<file path="config.mk">
export PLATFORM = ihp-sg13g2
export DESIGN_NAME = alu_op_sequencer
export DESIGN_NICKNAME = d
export VERILOG_FILES = /design/src/rtl/alu_seq_pkg.sv /design/src/rtl/alu_mem_port.sv /design/src/rtl/alu_op_sequencer.sv
export SDC_FILE = /design/constraint.sdc
export NUM_CORES = 1
export LEC_CHECK = 0
export BUFFER_PORTS_ARGS = -buffer_cell sg13g2_buf_4
export CAP_MARGIN = 20
export CORE_ASPECT_RATIO = 2
export CORE_MARGIN = 25
export CORE_UTILIZATION = 53
export CTS_CLUSTER_DIAMETER = 100
export DETAILED_ROUTE_END_ITERATION = 10
export GPL_TIMING_DRIVEN = 0
export PLACE_DENSITY_LB_ADDON = 0.2
export SLEW_MARGIN = 20
export SYNTH_ARGS = -nofsm -noshare
export SYNTH_HDL_FRONTEND = slang
export SYNTH_HIERARCHICAL = 1
export SYNTH_SLANG_ARGS = --single-unit
</file>
<file path="constraint.sdc">
create_clock -name clk -period 2.9 [get_ports clk]
set_clock_uncertainty 0.15 [all_clocks]
set_input_delay 0.29 -clock clk [delete_from_list [all_inputs] [get_ports clk]]
set_output_delay 0.29 -clock clk [all_outputs]
set_load 0.1 [all_outputs]
</file>
<file path="src/rtl/alu_seq_pkg.sv">
// Shared opcode, ALU select and state encodings for the accumulator ALU sequencer.
package alu_seq_pkg;

  localparam int unsigned DATA_W = 16;
  localparam int unsigned OP_W   = 4;
  localparam int unsigned SEL_W  = 3;

  localparam logic [OP_W-1:0] OP_AND = 4'd0;
  localparam logic [OP_W-1:0] OP_ADD = 4'd1;
  localparam logic [OP_W-1:0] OP_LDA = 4'd2;
  localparam logic [OP_W-1:0] OP_STA = 4'd3;
  localparam logic [OP_W-1:0] OP_CMA = 4'd4;
  localparam logic [OP_W-1:0] OP_CIR = 4'd5;
  localparam logic [OP_W-1:0] OP_CIL = 4'd6;
  localparam logic [OP_W-1:0] OP_CLA = 4'd7;
  localparam logic [OP_W-1:0] OP_CLE = 4'd8;
  localparam logic [OP_W-1:0] OP_CME = 4'd9;

  localparam logic [SEL_W-1:0] SEL_AND = 3'b000;
  localparam logic [SEL_W-1:0] SEL_ADD = 3'b001;
  localparam logic [SEL_W-1:0] SEL_DR  = 3'b010;
  localparam logic [SEL_W-1:0] SEL_CMA = 3'b011;
  localparam logic [SEL_W-1:0] SEL_SHR = 3'b100;
  localparam logic [SEL_W-1:0] SEL_SHL = 3'b101;
  localparam logic [SEL_W-1:0] SEL_NOP = 3'b110;

  typedef enum logic [2:0] {
    ST_IDLE,
    ST_MEM_RD,
    ST_MEM_WR,
    ST_EXEC,
    ST_ROT,
    ST_FIN
  } state_t;

  // ALU select used while executing a single-cycle op; register-only ops park the ALU
  function automatic logic [SEL_W-1:0] exec_sel(input logic [OP_W-1:0] op);
    case (op)
      OP_AND:  exec_sel = SEL_AND;
      OP_ADD:  exec_sel = SEL_ADD;
      OP_LDA:  exec_sel = SEL_DR;
      OP_CMA:  exec_sel = SEL_CMA;
      default: exec_sel = SEL_NOP;
    endcase
  endfunction

endpackage

</file>
<file path="src/rtl/alu_mem_port.sv">
// Memory request port: holds req/we/addr/wdata stable until ack and times out a silent memory.
module alu_mem_port
  import alu_seq_pkg::*;
#(
  parameter int unsigned ADDR_W      = 12,
  parameter int unsigned ACK_TIMEOUT = 15
) (
  input  logic              clk,
  input  logic              rst_n,
  input  logic              i_req_next,
  input  logic              i_we_next,
  input  logic [ADDR_W-1:0] i_addr,
  input  logic [DATA_W-1:0] i_wdata,
  input  logic              i_mem_ack,
  output logic              o_mem_req,
  output logic              o_mem_we,
  output logic [ADDR_W-1:0] o_mem_addr,
  output logic [DATA_W-1:0] o_mem_wdata,
  output logic              o_ack_c,
  output logic              o_timeout_c
);

  localparam int unsigned CNT_W = 8;

  logic              r_req;
  logic              r_we;
  logic [ADDR_W-1:0] r_addr;
  logic [DATA_W-1:0] r_wdata;
  logic [CNT_W-1:0]  r_cnt;
  logic              w_last;

  assign w_last      = (r_cnt == CNT_W'(ACK_TIMEOUT - 1));
  assign o_ack_c     = r_req & i_mem_ack;
  assign o_timeout_c = r_req & ~i_mem_ack & w_last;

  // Address and write data are captured on the launch edge, which is the start edge
  always_ff @(posedge clk or negedge rst_n) begin
    if (!rst_n) begin
      r_req   <= 1'b0;
      r_we    <= 1'b0;
      r_addr  <= '0;
      r_wdata <= '0;
      r_cnt   <= '0;
    end else begin
      r_req <= i_req_next;
      r_we  <= i_req_next & i_we_next;
      if (i_req_next && !r_req) begin
        r_addr  <= i_addr;
        r_wdata <= i_wdata;
      end
      r_cnt <= (r_req && !i_mem_ack && !w_last) ? r_cnt + CNT_W'(1) : '0;
    end
  end

  assign o_mem_req   = r_req;
  assign o_mem_we    = r_we;
  assign o_mem_addr  = r_addr;
  assign o_mem_wdata = r_wdata;

endmodule

</file>
<file path="src/rtl/alu_op_sequencer.sv">
// Multi-cycle controller owning AC/DR/E: fetches/stores operands, drives the ALU select, writes back results.
module alu_op_sequencer
  import alu_seq_pkg::*;
#(
  parameter int unsigned ADDR_W      = 12,
  parameter int unsigned ACK_TIMEOUT = 15
) (
  input  logic              clk,
  input  logic              rst_n,
  input  logic              start,
  input  logic [3:0]        op,
  input  logic [ADDR_W-1:0] addr,
  input  logic [3:0]        shamt,
  output logic              mem_req,
  output logic              mem_we,
  output logic [ADDR_W-1:0] mem_addr,
  output logic [15:0]       mem_wdata,
  input  logic [15:0]       mem_rdata,
  input  logic              mem_ack,
  output logic [2:0]        aselect,
  output logic [15:0]       ac_q,
  output logic [15:0]       dr_q,
  output logic              e_q,
  input  logic [16:0]       alu_out,
  input  logic              alu_co,
  input  logic              alu_ovf,
  input  logic              alu_n,
  output logic              busy,
  output logic              done,
  output logic              error,
  output logic              ovf_q,
  output logic              n_q,
  output logic              z_q
);

  state_t             r_state, w_state_n;
  logic [OP_W-1:0]    r_op, w_op_n;
  logic [3:0]         r_rot, w_rot_n;
  logic [DATA_W-1:0]  r_ac, w_ac_n, r_dr, w_dr_n;
  logic               r_e, w_e_n;
  logic               r_ovf, w_ovf_n, r_n, w_n_n, r_z, w_z_n;
  logic               r_done, w_done_n, r_err, w_err_n, r_busy;
  logic [SEL_W-1:0]   r_sel, w_sel_n;
  logic               w_req_n, w_we_n, w_ack, w_timeout;

  alu_mem_port #(
    .ADDR_W      (ADDR_W),
    .ACK_TIMEOUT (ACK_TIMEOUT)
  ) u_mem_port (
    .clk         (clk),
    .rst_n       (rst_n),
    .i_req_next  (w_req_n),
    .i_we_next   (w_we_n),
    .i_addr      (addr),
    .i_wdata     (r_ac),
    .i_mem_ack   (mem_ack),
    .o_mem_req   (mem_req),
    .o_mem_we    (mem_we),
    .o_mem_addr  (mem_addr),
    .o_mem_wdata (mem_wdata),
    .o_ack_c     (w_ack),
    .o_timeout_c (w_timeout)
  );

  always_ff @(posedge clk or negedge rst_n) begin
    if (!rst_n) r_state <= ST_IDLE;
    else        r_state <= w_state_n;
  end

  always_comb begin
    w_state_n = r_state;
    w_op_n    = r_op;
    w_rot_n   = r_rot;
    w_ac_n    = r_ac;
    w_dr_n    = r_dr;
    w_e_n     = r_e;
    w_ovf_n   = r_ovf;
    w_n_n     = r_n;
    w_z_n     = r_z;
    w_done_n  = 1'b0;
    w_err_n   = 1'b0;
    w_sel_n   = SEL_NOP;

    case (r_state)
      ST_IDLE: begin
        if (start) begin
          w_op_n  = op;
          w_rot_n = shamt;
          w_ovf_n = 1'b0;
          w_n_n   = 1'b0;
          w_z_n   = 1'b0;
          case (op)
            OP_AND, OP_ADD, OP_LDA:         w_state_n = ST_MEM_RD;
            OP_STA:                         w_state_n = ST_MEM_WR;
            OP_CMA, OP_CLA, OP_CLE, OP_CME: w_state_n = ST_EXEC;
            OP_CIR, OP_CIL:                 w_state_n = (shamt == 4'd0) ? ST_FIN : ST_ROT;
            default:                        w_err_n   = 1'b1;
          endcase
        end
      end
      ST_MEM_RD: begin
        if (w_ack) begin
          w_dr_n    = mem_rdata;
          w_state_n = ST_EXEC;
        end else if (w_timeout) begin
          w_err_n   = 1'b1;
          w_state_n = ST_IDLE;
        end
      end
      ST_MEM_WR: begin
        if (w_ack) begin
          w_state_n = ST_FIN;
        end else if (w_timeout) begin
          w_err_n   = 1'b1;
          w_state_n = ST_IDLE;
        end
      end
      ST_EXEC: begin
        case (r_op)
          OP_AND, OP_LDA, OP_CMA: begin
            w_ac_n = alu_out[15:0];
            w_n_n  = alu_n;
          end
          OP_ADD: begin
            w_ac_n  = alu_out[15:0];
            w_e_n   = alu_co;
            w_ovf_n = alu_ovf;
            w_n_n   = alu_n;
          end
          OP_CLA: begin
            w_ac_n = '0;
            w_n_n  = 1'b0;
          end
          OP_CLE:  w_e_n = 1'b0;
          OP_CME:  w_e_n = ~r_e;
          default: w_e_n = r_e;
        endcase
        w_state_n = ST_FIN;
      end
      ST_ROT: begin
        w_ac_n  = alu_out[15:0];
        w_e_n   = alu_out[16];
        w_rot_n = r_rot - 4'd1;
        if (r_rot == 4'd1) w_state_n = ST_FIN;
      end
      ST_FIN: begin
        // Status reflects AC after writeback; the ALU's own zero flag is not trusted here
        w_done_n  = 1'b1;
        w_z_n     = (r_ac == '0);
        w_n_n     = r_ac[15];
        w_state_n = ST_IDLE;
      end
      default: w_state_n = ST_IDLE;
    endcase

    w_req_n = (w_state_n == ST_MEM_RD) || (w_state_n == ST_MEM_WR);
    w_we_n  = (w_state_n == ST_MEM_WR);
    if (w_state_n == ST_EXEC)     w_sel_n = exec_sel(w_op_n);
    else if (w_state_n == ST_ROT) w_sel_n = (w_op_n == OP_CIR) ? SEL_SHR : SEL_SHL;
  end

  // Datapath and registered outputs; aselect is set up one edge ahead so it is valid in EXEC/ROT
  always_ff @(posedge clk or negedge rst_n) begin
    if (!rst_n) begin
      r_op   <= '0;
      r_rot  <= '0;
      r_ac   <= '0;
      r_dr   <= '0;
      r_e    <= 1'b0;
      r_ovf  <= 1'b0;
      r_n    <= 1'b0;
      r_z    <= 1'b0;
      r_done <= 1'b0;
      r_err  <= 1'b0;
      r_busy <= 1'b0;
      r_sel  <= SEL_NOP;
    end else begin
      r_op   <= w_op_n;
      r_rot  <= w_rot_n;
      r_ac   <= w_ac_n;
      r_dr   <= w_dr_n;
      r_e    <= w_e_n;
      r_ovf  <= w_ovf_n;
      r_n    <= w_n_n;
      r_z    <= w_z_n;
      r_done <= w_done_n;
      r_err  <= w_err_n;
      r_busy <= (w_state_n != ST_IDLE);
      r_sel  <= w_sel_n;
    end
  end

  assign aselect = r_sel;
  assign ac_q    = r_ac;
  assign dr_q    = r_dr;
  assign e_q     = r_e;
  assign busy    = r_busy;
  assign done    = r_done;
  assign error   = r_err;
  assign ovf_q   = r_ovf;
  assign n_q     = r_n;
  assign z_q     = r_z;

endmodule

</file>
# Word-level counts from Yosys, hierarchy flattened
# Index checks and enable logic that the tools add are counted.
[totals] out_inout_bits=72 in_bits=60 word_cells=125 ff_bits=91
[op_classes] n_reduce_logical=32 addsub=2 bitwise_logic=6 muxes=33 eq_ne=34
[op_table] operator="$pmux 16 s2" count=2
[op_table] operator="$eq 4x3->1 const B" count=8
[op_table] operator="$pmux 3 s4" count=2
[op_table] operator="$mux 3" count=6
[op_table] operator="$eq 4x1->1 const B" count=4
[op_table] operator="$eq 4x2->1 const B" count=4
[op_table] operator="$eq 4x4->1 const B" count=4
[op_table] operator="$logic_not 16->1" count=1
[op_table] operator="$logic_not 4->1" count=4
[op_table] operator="$pmux 3 s5" count=1
[op_table] operator="$eq 3x2->1 const B" count=4
[op_table] operator="$mux 4" count=3
[op_table] operator="$pmux 1 s2" count=5
[op_table] operator="$reduce_and 2->1" count=5
[op_table] operator="$reduce_or 10->1" count=1
[op_table] operator="$eq 3x3->1 const B" count=3
[op_table] operator="$mux 1" count=9
[op_table] operator="$add 8x1->8 const B" count=1
[op_table] operator="$eq 8x4->1 const B" count=1
[op_table] operator="$mux 8" count=1
[op_table] operator="$pmux 4 s2" count=1
[op_table] operator="$reduce_bool 2->1" count=4
[op_table] operator="$reduce_or 4->1" count=2
[op_table] operator="$eq 3x1->1 const B" count=2
[op_table] operator="other kinds (16)" count=29

# Depth between registers and ports, before layout
[logic_depth] depth_word=9 mapped_depth=13 depth_no_buf=10

# Cells and area by module
# The synthesis kept the hierarchy.
[modules_own_cells] module="alu_op_sequencer" instances=1 area_per_inst_um2=5060.2 cells_per_inst=276
[modules_own_cells] module="alu_mem_port" instances=1 area_per_inst_um2=2785.1 cells_per_inst=105

# Worst setup path after synthesis
# OpenSTA, ideal clock, no wires.
[synth_timing] kind="register -> register" start="register u_mem_port.r_req, in the netlist u_mem_port/o_mem_req" end="register u_mem_port.r_wdata[10], in the netlist u_mem_port/o_mem_wdata[10]" stages_incl_launch_ff=13 setup_ns=0.126 arrival_time_ns=2.072 path_buffers=3 t_required_ns=2.624 synth_period_minus_slack_ns=2.349 path_slack_ns=0.551 path_cell_list="dfrbpq_1 > nand2b_1 > nor2b_1 > nand2b_1 > a21o_1 > a221oi_1 > o21ai_1 > buf_4 > mux2_1 > nor2b_1 > buf_4 > buf_2 > mux2_1"
[synth_via] elab_chain_len=8 elab_cells_between_ends=12 classes_between="2 x eq/ne; 4 x mux; 3 x bitwise; 3 x reduce/logical"
[synth_lines] item="start: declaration" line="alu_mem_port.sv:25" text="logic r_req;"
[synth_lines] item="start signal: assignment" line="alu_mem_port.sv:45" text="r_req <= i_req_next;"
[synth_lines] item="$and 1x1->1 * (2 in a row)" line="alu_mem_port.sv:34" text="assign o_timeout_c = r_req & ~i_mem_ack & w_last;"
[synth_lines] item="net w_timeout" line="alu_op_sequencer.sv:44" text="logic w_req_n, w_we_n, w_ack, w_timeout;"
[synth_lines] item="$mux 3 *" line="alu_op_sequencer.sv:105, alu_op_sequencer.sv:113"
[synth_lines] item="$mux 3, on equally long branches" line="alu_op_sequencer.sv:111, alu_op_sequencer.sv:102"
[synth_lines] item="$pmux 3 s5 *" line="alu_op_sequencer.sv:84" text="case (r_state)"
[synth_lines] item="net w_state_n[0]" line="alu_op_sequencer.sv:36" text="state_t r_state, w_state_n;"
[synth_lines] item="$eq 3x1->1 or $eq 3x2->1 (tied branches)" line="alu_op_sequencer.sv:156" text="w_req_n = (w_state_n == ST_MEM_RD) || (w_state_n == ST_MEM_WR);"
[synth_lines] item="$logic_or 1x1->1 *" line="alu_op_sequencer.sv:156"
[synth_lines] item="net w_req_n" line="alu_op_sequencer.sv:44"
[synth_lines] item="$logic_and 1x1->1 *" line="alu_mem_port.sv:47" text="if (i_req_next && !r_req) begin"
[synth_lines] item="end signal: assignment" line="alu_mem_port.sv:49" text="r_wdata <= i_wdata;"
[synth_lines] item="end: declaration" line="alu_mem_port.sv:28" text="logic [DATA_W-1:0] r_wdata;"
# Mark *: on every way through the listed nets, which the timed path passes. The rest lies on a longest branch.
# A chain may end at the register's enable or synchronous reset.

# Worst setup path in the final report
[layout_timing] start="register u_mem_port.r_cnt[5]" end="register u_mem_port.r_wdata[13], in the netlist u_mem_port/o_mem_wdata[13]"
[layout_via] elab_chain_len=8 elab_cells_between_ends=10 classes_between="3 x eq/ne; 4 x mux; 1 x bitwise; 2 x reduce/logical"
[layout_lines] item="start: declaration" line="alu_mem_port.sv:29" text="logic [CNT_W-1:0] r_cnt;"
[layout_lines] item="start signal: assignment" line="alu_mem_port.sv:51" text="r_cnt <= (r_req && !i_mem_ack && !w_last) ? r_cnt + CNT_W'(1) : '0;"
[layout_lines] item="$eq 8x4->1 *" line="alu_mem_port.sv:32" text="assign w_last = (r_cnt == CNT_W'(ACK_TIMEOUT - 1));"
[layout_lines] item="$and 1x1->1 *" line="alu_mem_port.sv:34"
[layout_lines] item="net w_timeout" line="alu_op_sequencer.sv:44"
[layout_lines] item="$mux 3 *" line="alu_op_sequencer.sv:105, alu_op_sequencer.sv:113"
[layout_lines] item="$mux 3, on equally long branches" line="alu_op_sequencer.sv:111, alu_op_sequencer.sv:102"
[layout_lines] item="$pmux 3 s5 *" line="alu_op_sequencer.sv:84"
[layout_lines] item="net w_state_n[0]" line="alu_op_sequencer.sv:36"
[layout_lines] item="$eq 3x1->1 or $eq 3x2->1 (tied branches)" line="alu_op_sequencer.sv:156"
[layout_lines] item="$logic_or 1x1->1 *" line="alu_op_sequencer.sv:156"
[layout_lines] item="net w_req_n" line="alu_op_sequencer.sv:44"
[layout_lines] item="$logic_and 1x1->1 *" line="alu_mem_port.sv:47"
# Marked as above.

==> metrics.md <==
| Metric | Value |
|---|---|
| CP startpoint kind | flop |
| WHS Path Cells | 3 |
| Crit. End Element | flop |
| Combinational Power Share | 0.459 |
| Placed cells | 542 |
| Max-fanout violation count | 1 |
| Vias per cell | 6.31 |
| Final weighted congestion in routability-driven placement | 0.586 |
| Antenna viol nets, final | 0 |
| Routed Wire Length | 19.2 mm |
| Power Density | 665 mW/mm^2 |
| Worst path slowest cell | or4_1 |
| Via count | 3,570 |
| Synth warn | 4 |
| Worst setup margin | 229 ps |
| CTS Root Cell | buf_8 |
| Die span in y | 222 um |
| Hold buffer count at cts | 0 |
| Tapcells | 0 |
| I/O pin cnt | 132 |
| Crit path max fanout | 8 |
| Slowest cell delay on critical path | 240 ps |
| Antenna violations before repair | 0 |
| Net count after synthesis | 441 |
| Clock buffer depth | 2 |
| Critical path depth | 15 |
| Synth Flop Type | dfrbpq_1 |
| CP required | 2920 ps |
| P_int | 4360 uW |
| Share of cells above drive strength 1 | 0.307 |
| Post-DP HPWL | 15.3 mm |
| Sequential cell area fraction in the yosys report | 0.568 |
| Starting density of the core | 0.540 |
| CP Cell Sequence | or4_1 > nor3_2 > nor2b_2 > nand2b_1 > a21o_1 > a221oi_1 > o21ai_1 > buf_4 > mux2_1 > nor2b_2 > buf_4 > buf_4 > buf_2 > buf_4 > mux2_1 |
| RSZ-0062 raised after global routing | false |
| Flop2flop setup slack | 230 ps |
| CTS Sinks | 91 |
| Depth of the most critical reg-to-reg path | 15 |
| Core Area | 0.0145 sq mm |
| Remaining DRCs | 0 |
| Cells after Synth | 381 |
| Critical R2R Capture | u_mem_port/o_mem_wdata[13]$_DFFE_PN0P_ |
| Total GRT Usage | 0.0883 |
| Antenna diodes | 0 |
| Worst rel slew slack | 0.891 |
| Flop pwr share | 0.372 |
| CP Class | reg -> reg |
| CTS clk-pin slew, worst paths | 30 ps |
| Leakage | 0.338 uW |
| Slew Viols, Final | 0 |
| Post-Place Setup Slack | -77.9 ps |
| Avg Cell Area, Syn | 20.6 sq um |
| Result of the run | finished, violations left |
| Crit path top cell by count | buf_4 |
| Failing checks | fanout limit |
| Final Power | 7160 uW |
| Htree depth | 4 |
| Std-Cell Rows | 45 |
| Worst min path class | in -> reg |
| Clock Power Share | 0.169 |
| Hold EP | ovf_q$_DFFE_PN0P_ |
| Synthesis-stage register bit count | 91 |
| Switching Fraction | 0.391 |
| Setup TNS | 0 ps |
| Vias in the first global route | 3,553 |
| Non-filler cells, final | 566 |
| Worst Path Arrival | 2690 ps |
| Max Cap Viol | 0 |
| Worst-Skew Late Latency | 290 ps |
| First-pass GRT wire length | 28.2 mm |
| Synth Cell Area | 0.00785 sq mm |
| CP top delay family | simple AND/OR/NAND/NOR gates |
| Worst R2R Start | u_mem_port/r_cnt[5]$_DFF_PN0_ |
| Worst hold path startpoint | alu_ovf |
| CTS tree | done |
| CTS Buf Count | 17 |
| Synth cell types | 38 |
| Die ar. | 0.0302 sq mm |
| Crit path buf inv count | 5 |
| Switching pwr | 2800 uW |
| Area of placed instances | 0.00994 sq mm |
| Die W | 136 um |
| NumNets Final | 623 |
| Finished Cell Area | 0.0108 sq mm |
| Tmin final | 2670 ps |
| DR WL/cell | 33.9 um |
| Gr ovfl total | 0 |
| Initial drt markers | 218 |
| Area growth, synth to finish | 37.2% |
| Worst Max-Slew Pin Slew | 274 ps |
| Setup Viol. Count Final | 0 |
| DRT Pass-1 Iters | 4 |
| Max Fclk | 374 MHz |
| VDD IR max | 3750 uV |
| IO buf count | 128 |
| Pin count of the biggest net entering global routing | 17 |
| Final Hold Fails | 0 |
| Fin crit share | 0.921 |
[routing by layer]
metal	vias to the layer above	track usage	wire [um]
Metal5	-	0	0
Metal4	0	0.00882	1210
Metal2	1638	0.228	9750
Metal3	132	0.127	8250
Metal1	1800	-	-
[placed cells by master (no fill, tap or decap), types with 2 or more instances in the layout]
cell        n
a221oi_1    9
or2_1       3
and3_1      4
a21o_1      3
nand2b_1   14
nor2b_1    19
buf_2       4
nor2_2      4
nor3_1     12
nor2_1     11
and4_1      2
nand3b_1    4
buf_16     16
nand2_1    17
xnor2_1     4
buf_4     135
mux2_1     65
xor2_1      3
nand3_1    15
nor2b_2     2
o21ai_1    27
nand4_1     3
buf_1      38
inv_1      19
a21oi_1    12
buf_8       4
a22oi_1     3
and2_1      7
nor4_1      6
dfrbpq_1   90
[registers in the layout, summed over array words and instances (netlist names)]
name	cells
aselect	3
dr_q	16
u_mem_port/r_cnt	8
busy	1
e_q	1
u_mem_port/o_mem_addr	12
r_op	4
n_q	1
z_q	1
u_mem_port/o_mem_we	1
r_rot	4
r_state	3
ac_q	16
ovf_q	1
u_mem_port/o_mem_wdata	16
u_mem_port/o_mem_req	1
done	1
error	1
[cell usage after synthesis (2+ instances only)]
cell type   n  area (sq um)
o21ai_1    27           245
nor3_1     12           109
dfrbpq_1   91          4460
a21o_1      3          38.1
nand2b_1   14           127
buf_8       3          70.8
mux2_1     65          1180
nor2_1     11          79.8
or2_1       3          27.2
buf_1       6          43.5
and2_1      7          63.5
and4_1      2          29.0
nor2b_1    21           191
buf_4       4          58.1
nand2_1    17           123
buf_2       4          36.3
nor4_1      6          65.3
nor2_2      4          43.5
xor2_1      3          43.5
a21oi_1    12           109
nand4_1     3          32.7
a221oi_1    9           131
nand3_1    15           136
nand3b_1    4          50.8
a22oi_1     3          32.5
and3_1      4          50.8
xnor2_1     4          58.1
inv_1      14          76.2
[stage by stage]
stage          hold slack (ps)  utilization
2_1_floorplan              156            -
3_3_place_gp               138        0.668
3_5_place_dp               143        0.684
4_1_cts                   2.69        0.738
5_1_grt                   1.65        0.741
6_report                  13.5        0.741
[worst max-delay path by stage]
stage	startpoint	slack (ps)	end
after floorplan	u_mem_port/o_mem_req$_DFF_PN0_	550	u_mem_port/o_mem_wdata[10]$_DFFE_PN0P_
after global placement	u_mem_port/r_cnt[4]$_DFF_PN0_	360	u_mem_port/o_mem_wdata[14]$_DFFE_PN0P_
after detailed placement	u_mem_port/r_cnt[4]$_DFF_PN0_	-80	u_mem_port/o_mem_addr[0]$_DFFE_PN0P_
after CTS	u_mem_port/r_cnt[4]$_DFF_PN0_	20	u_mem_port/o_mem_addr[7]$_DFFE_PN0P_
after global routing	u_mem_port/r_cnt[5]$_DFF_PN0_	30	u_mem_port/o_mem_wdata[13]$_DFFE_PN0P_
final	u_mem_port/r_cnt[5]$_DFF_PN0_	230	u_mem_port/o_mem_wdata[13]$_DFFE_PN0P_
[repair_timing]
action	CTS	global route
setup buffers	0	2
resized for setup	2	7
setup endpoints to repair	16	16
pin swaps	0	1
[worst min-delay path: cells and delay by family]
kind,cells,cell delay [ps]
compound gates,1,40
buf+inv,1,60
simple gates,1,30
[cells by family (layout without fill, tap and decap cells)]
family / count (synthesis) / after routing / synth area share
AOI/OAI and AO/OA: 55 / 55 / 0.0726
xor gates and xnor gates: 7 / 7 / 0.0130
buffers and inverters: 32 / 217 / 0.0372
DFF: 91 / 91 / 0.568
muxes: 65 / 65 / 0.150
and+or+nand+nor: 131 / 131 / 0.159
[power by group through the flow]
stage | sequential (uW) | combinational (uW) | clock (uW)
after CTS | 2660 | 3290 | 1220
after global placement | 2650 | 3170 | 0
after detailed placement | 2660 | 3260 | 0
final | 2660 | 3280 | 1210
after global routing | 2700 | 3430 | 1260
after floorplan | 3990 | 965 | 0
[final cells by class]
class,instances,area [sq um]
Sequential cell,91,4460
Multi-Input combinational cell,258,3100
Timing Repair Buffer,163,2130
Clock inverter,5,27.2
Inverter,15,83.5
Fill cell,599,3770
Clock buffer,17,749
Buffer,17,209
Note: power is estimated with default switching activity, not from simulation.
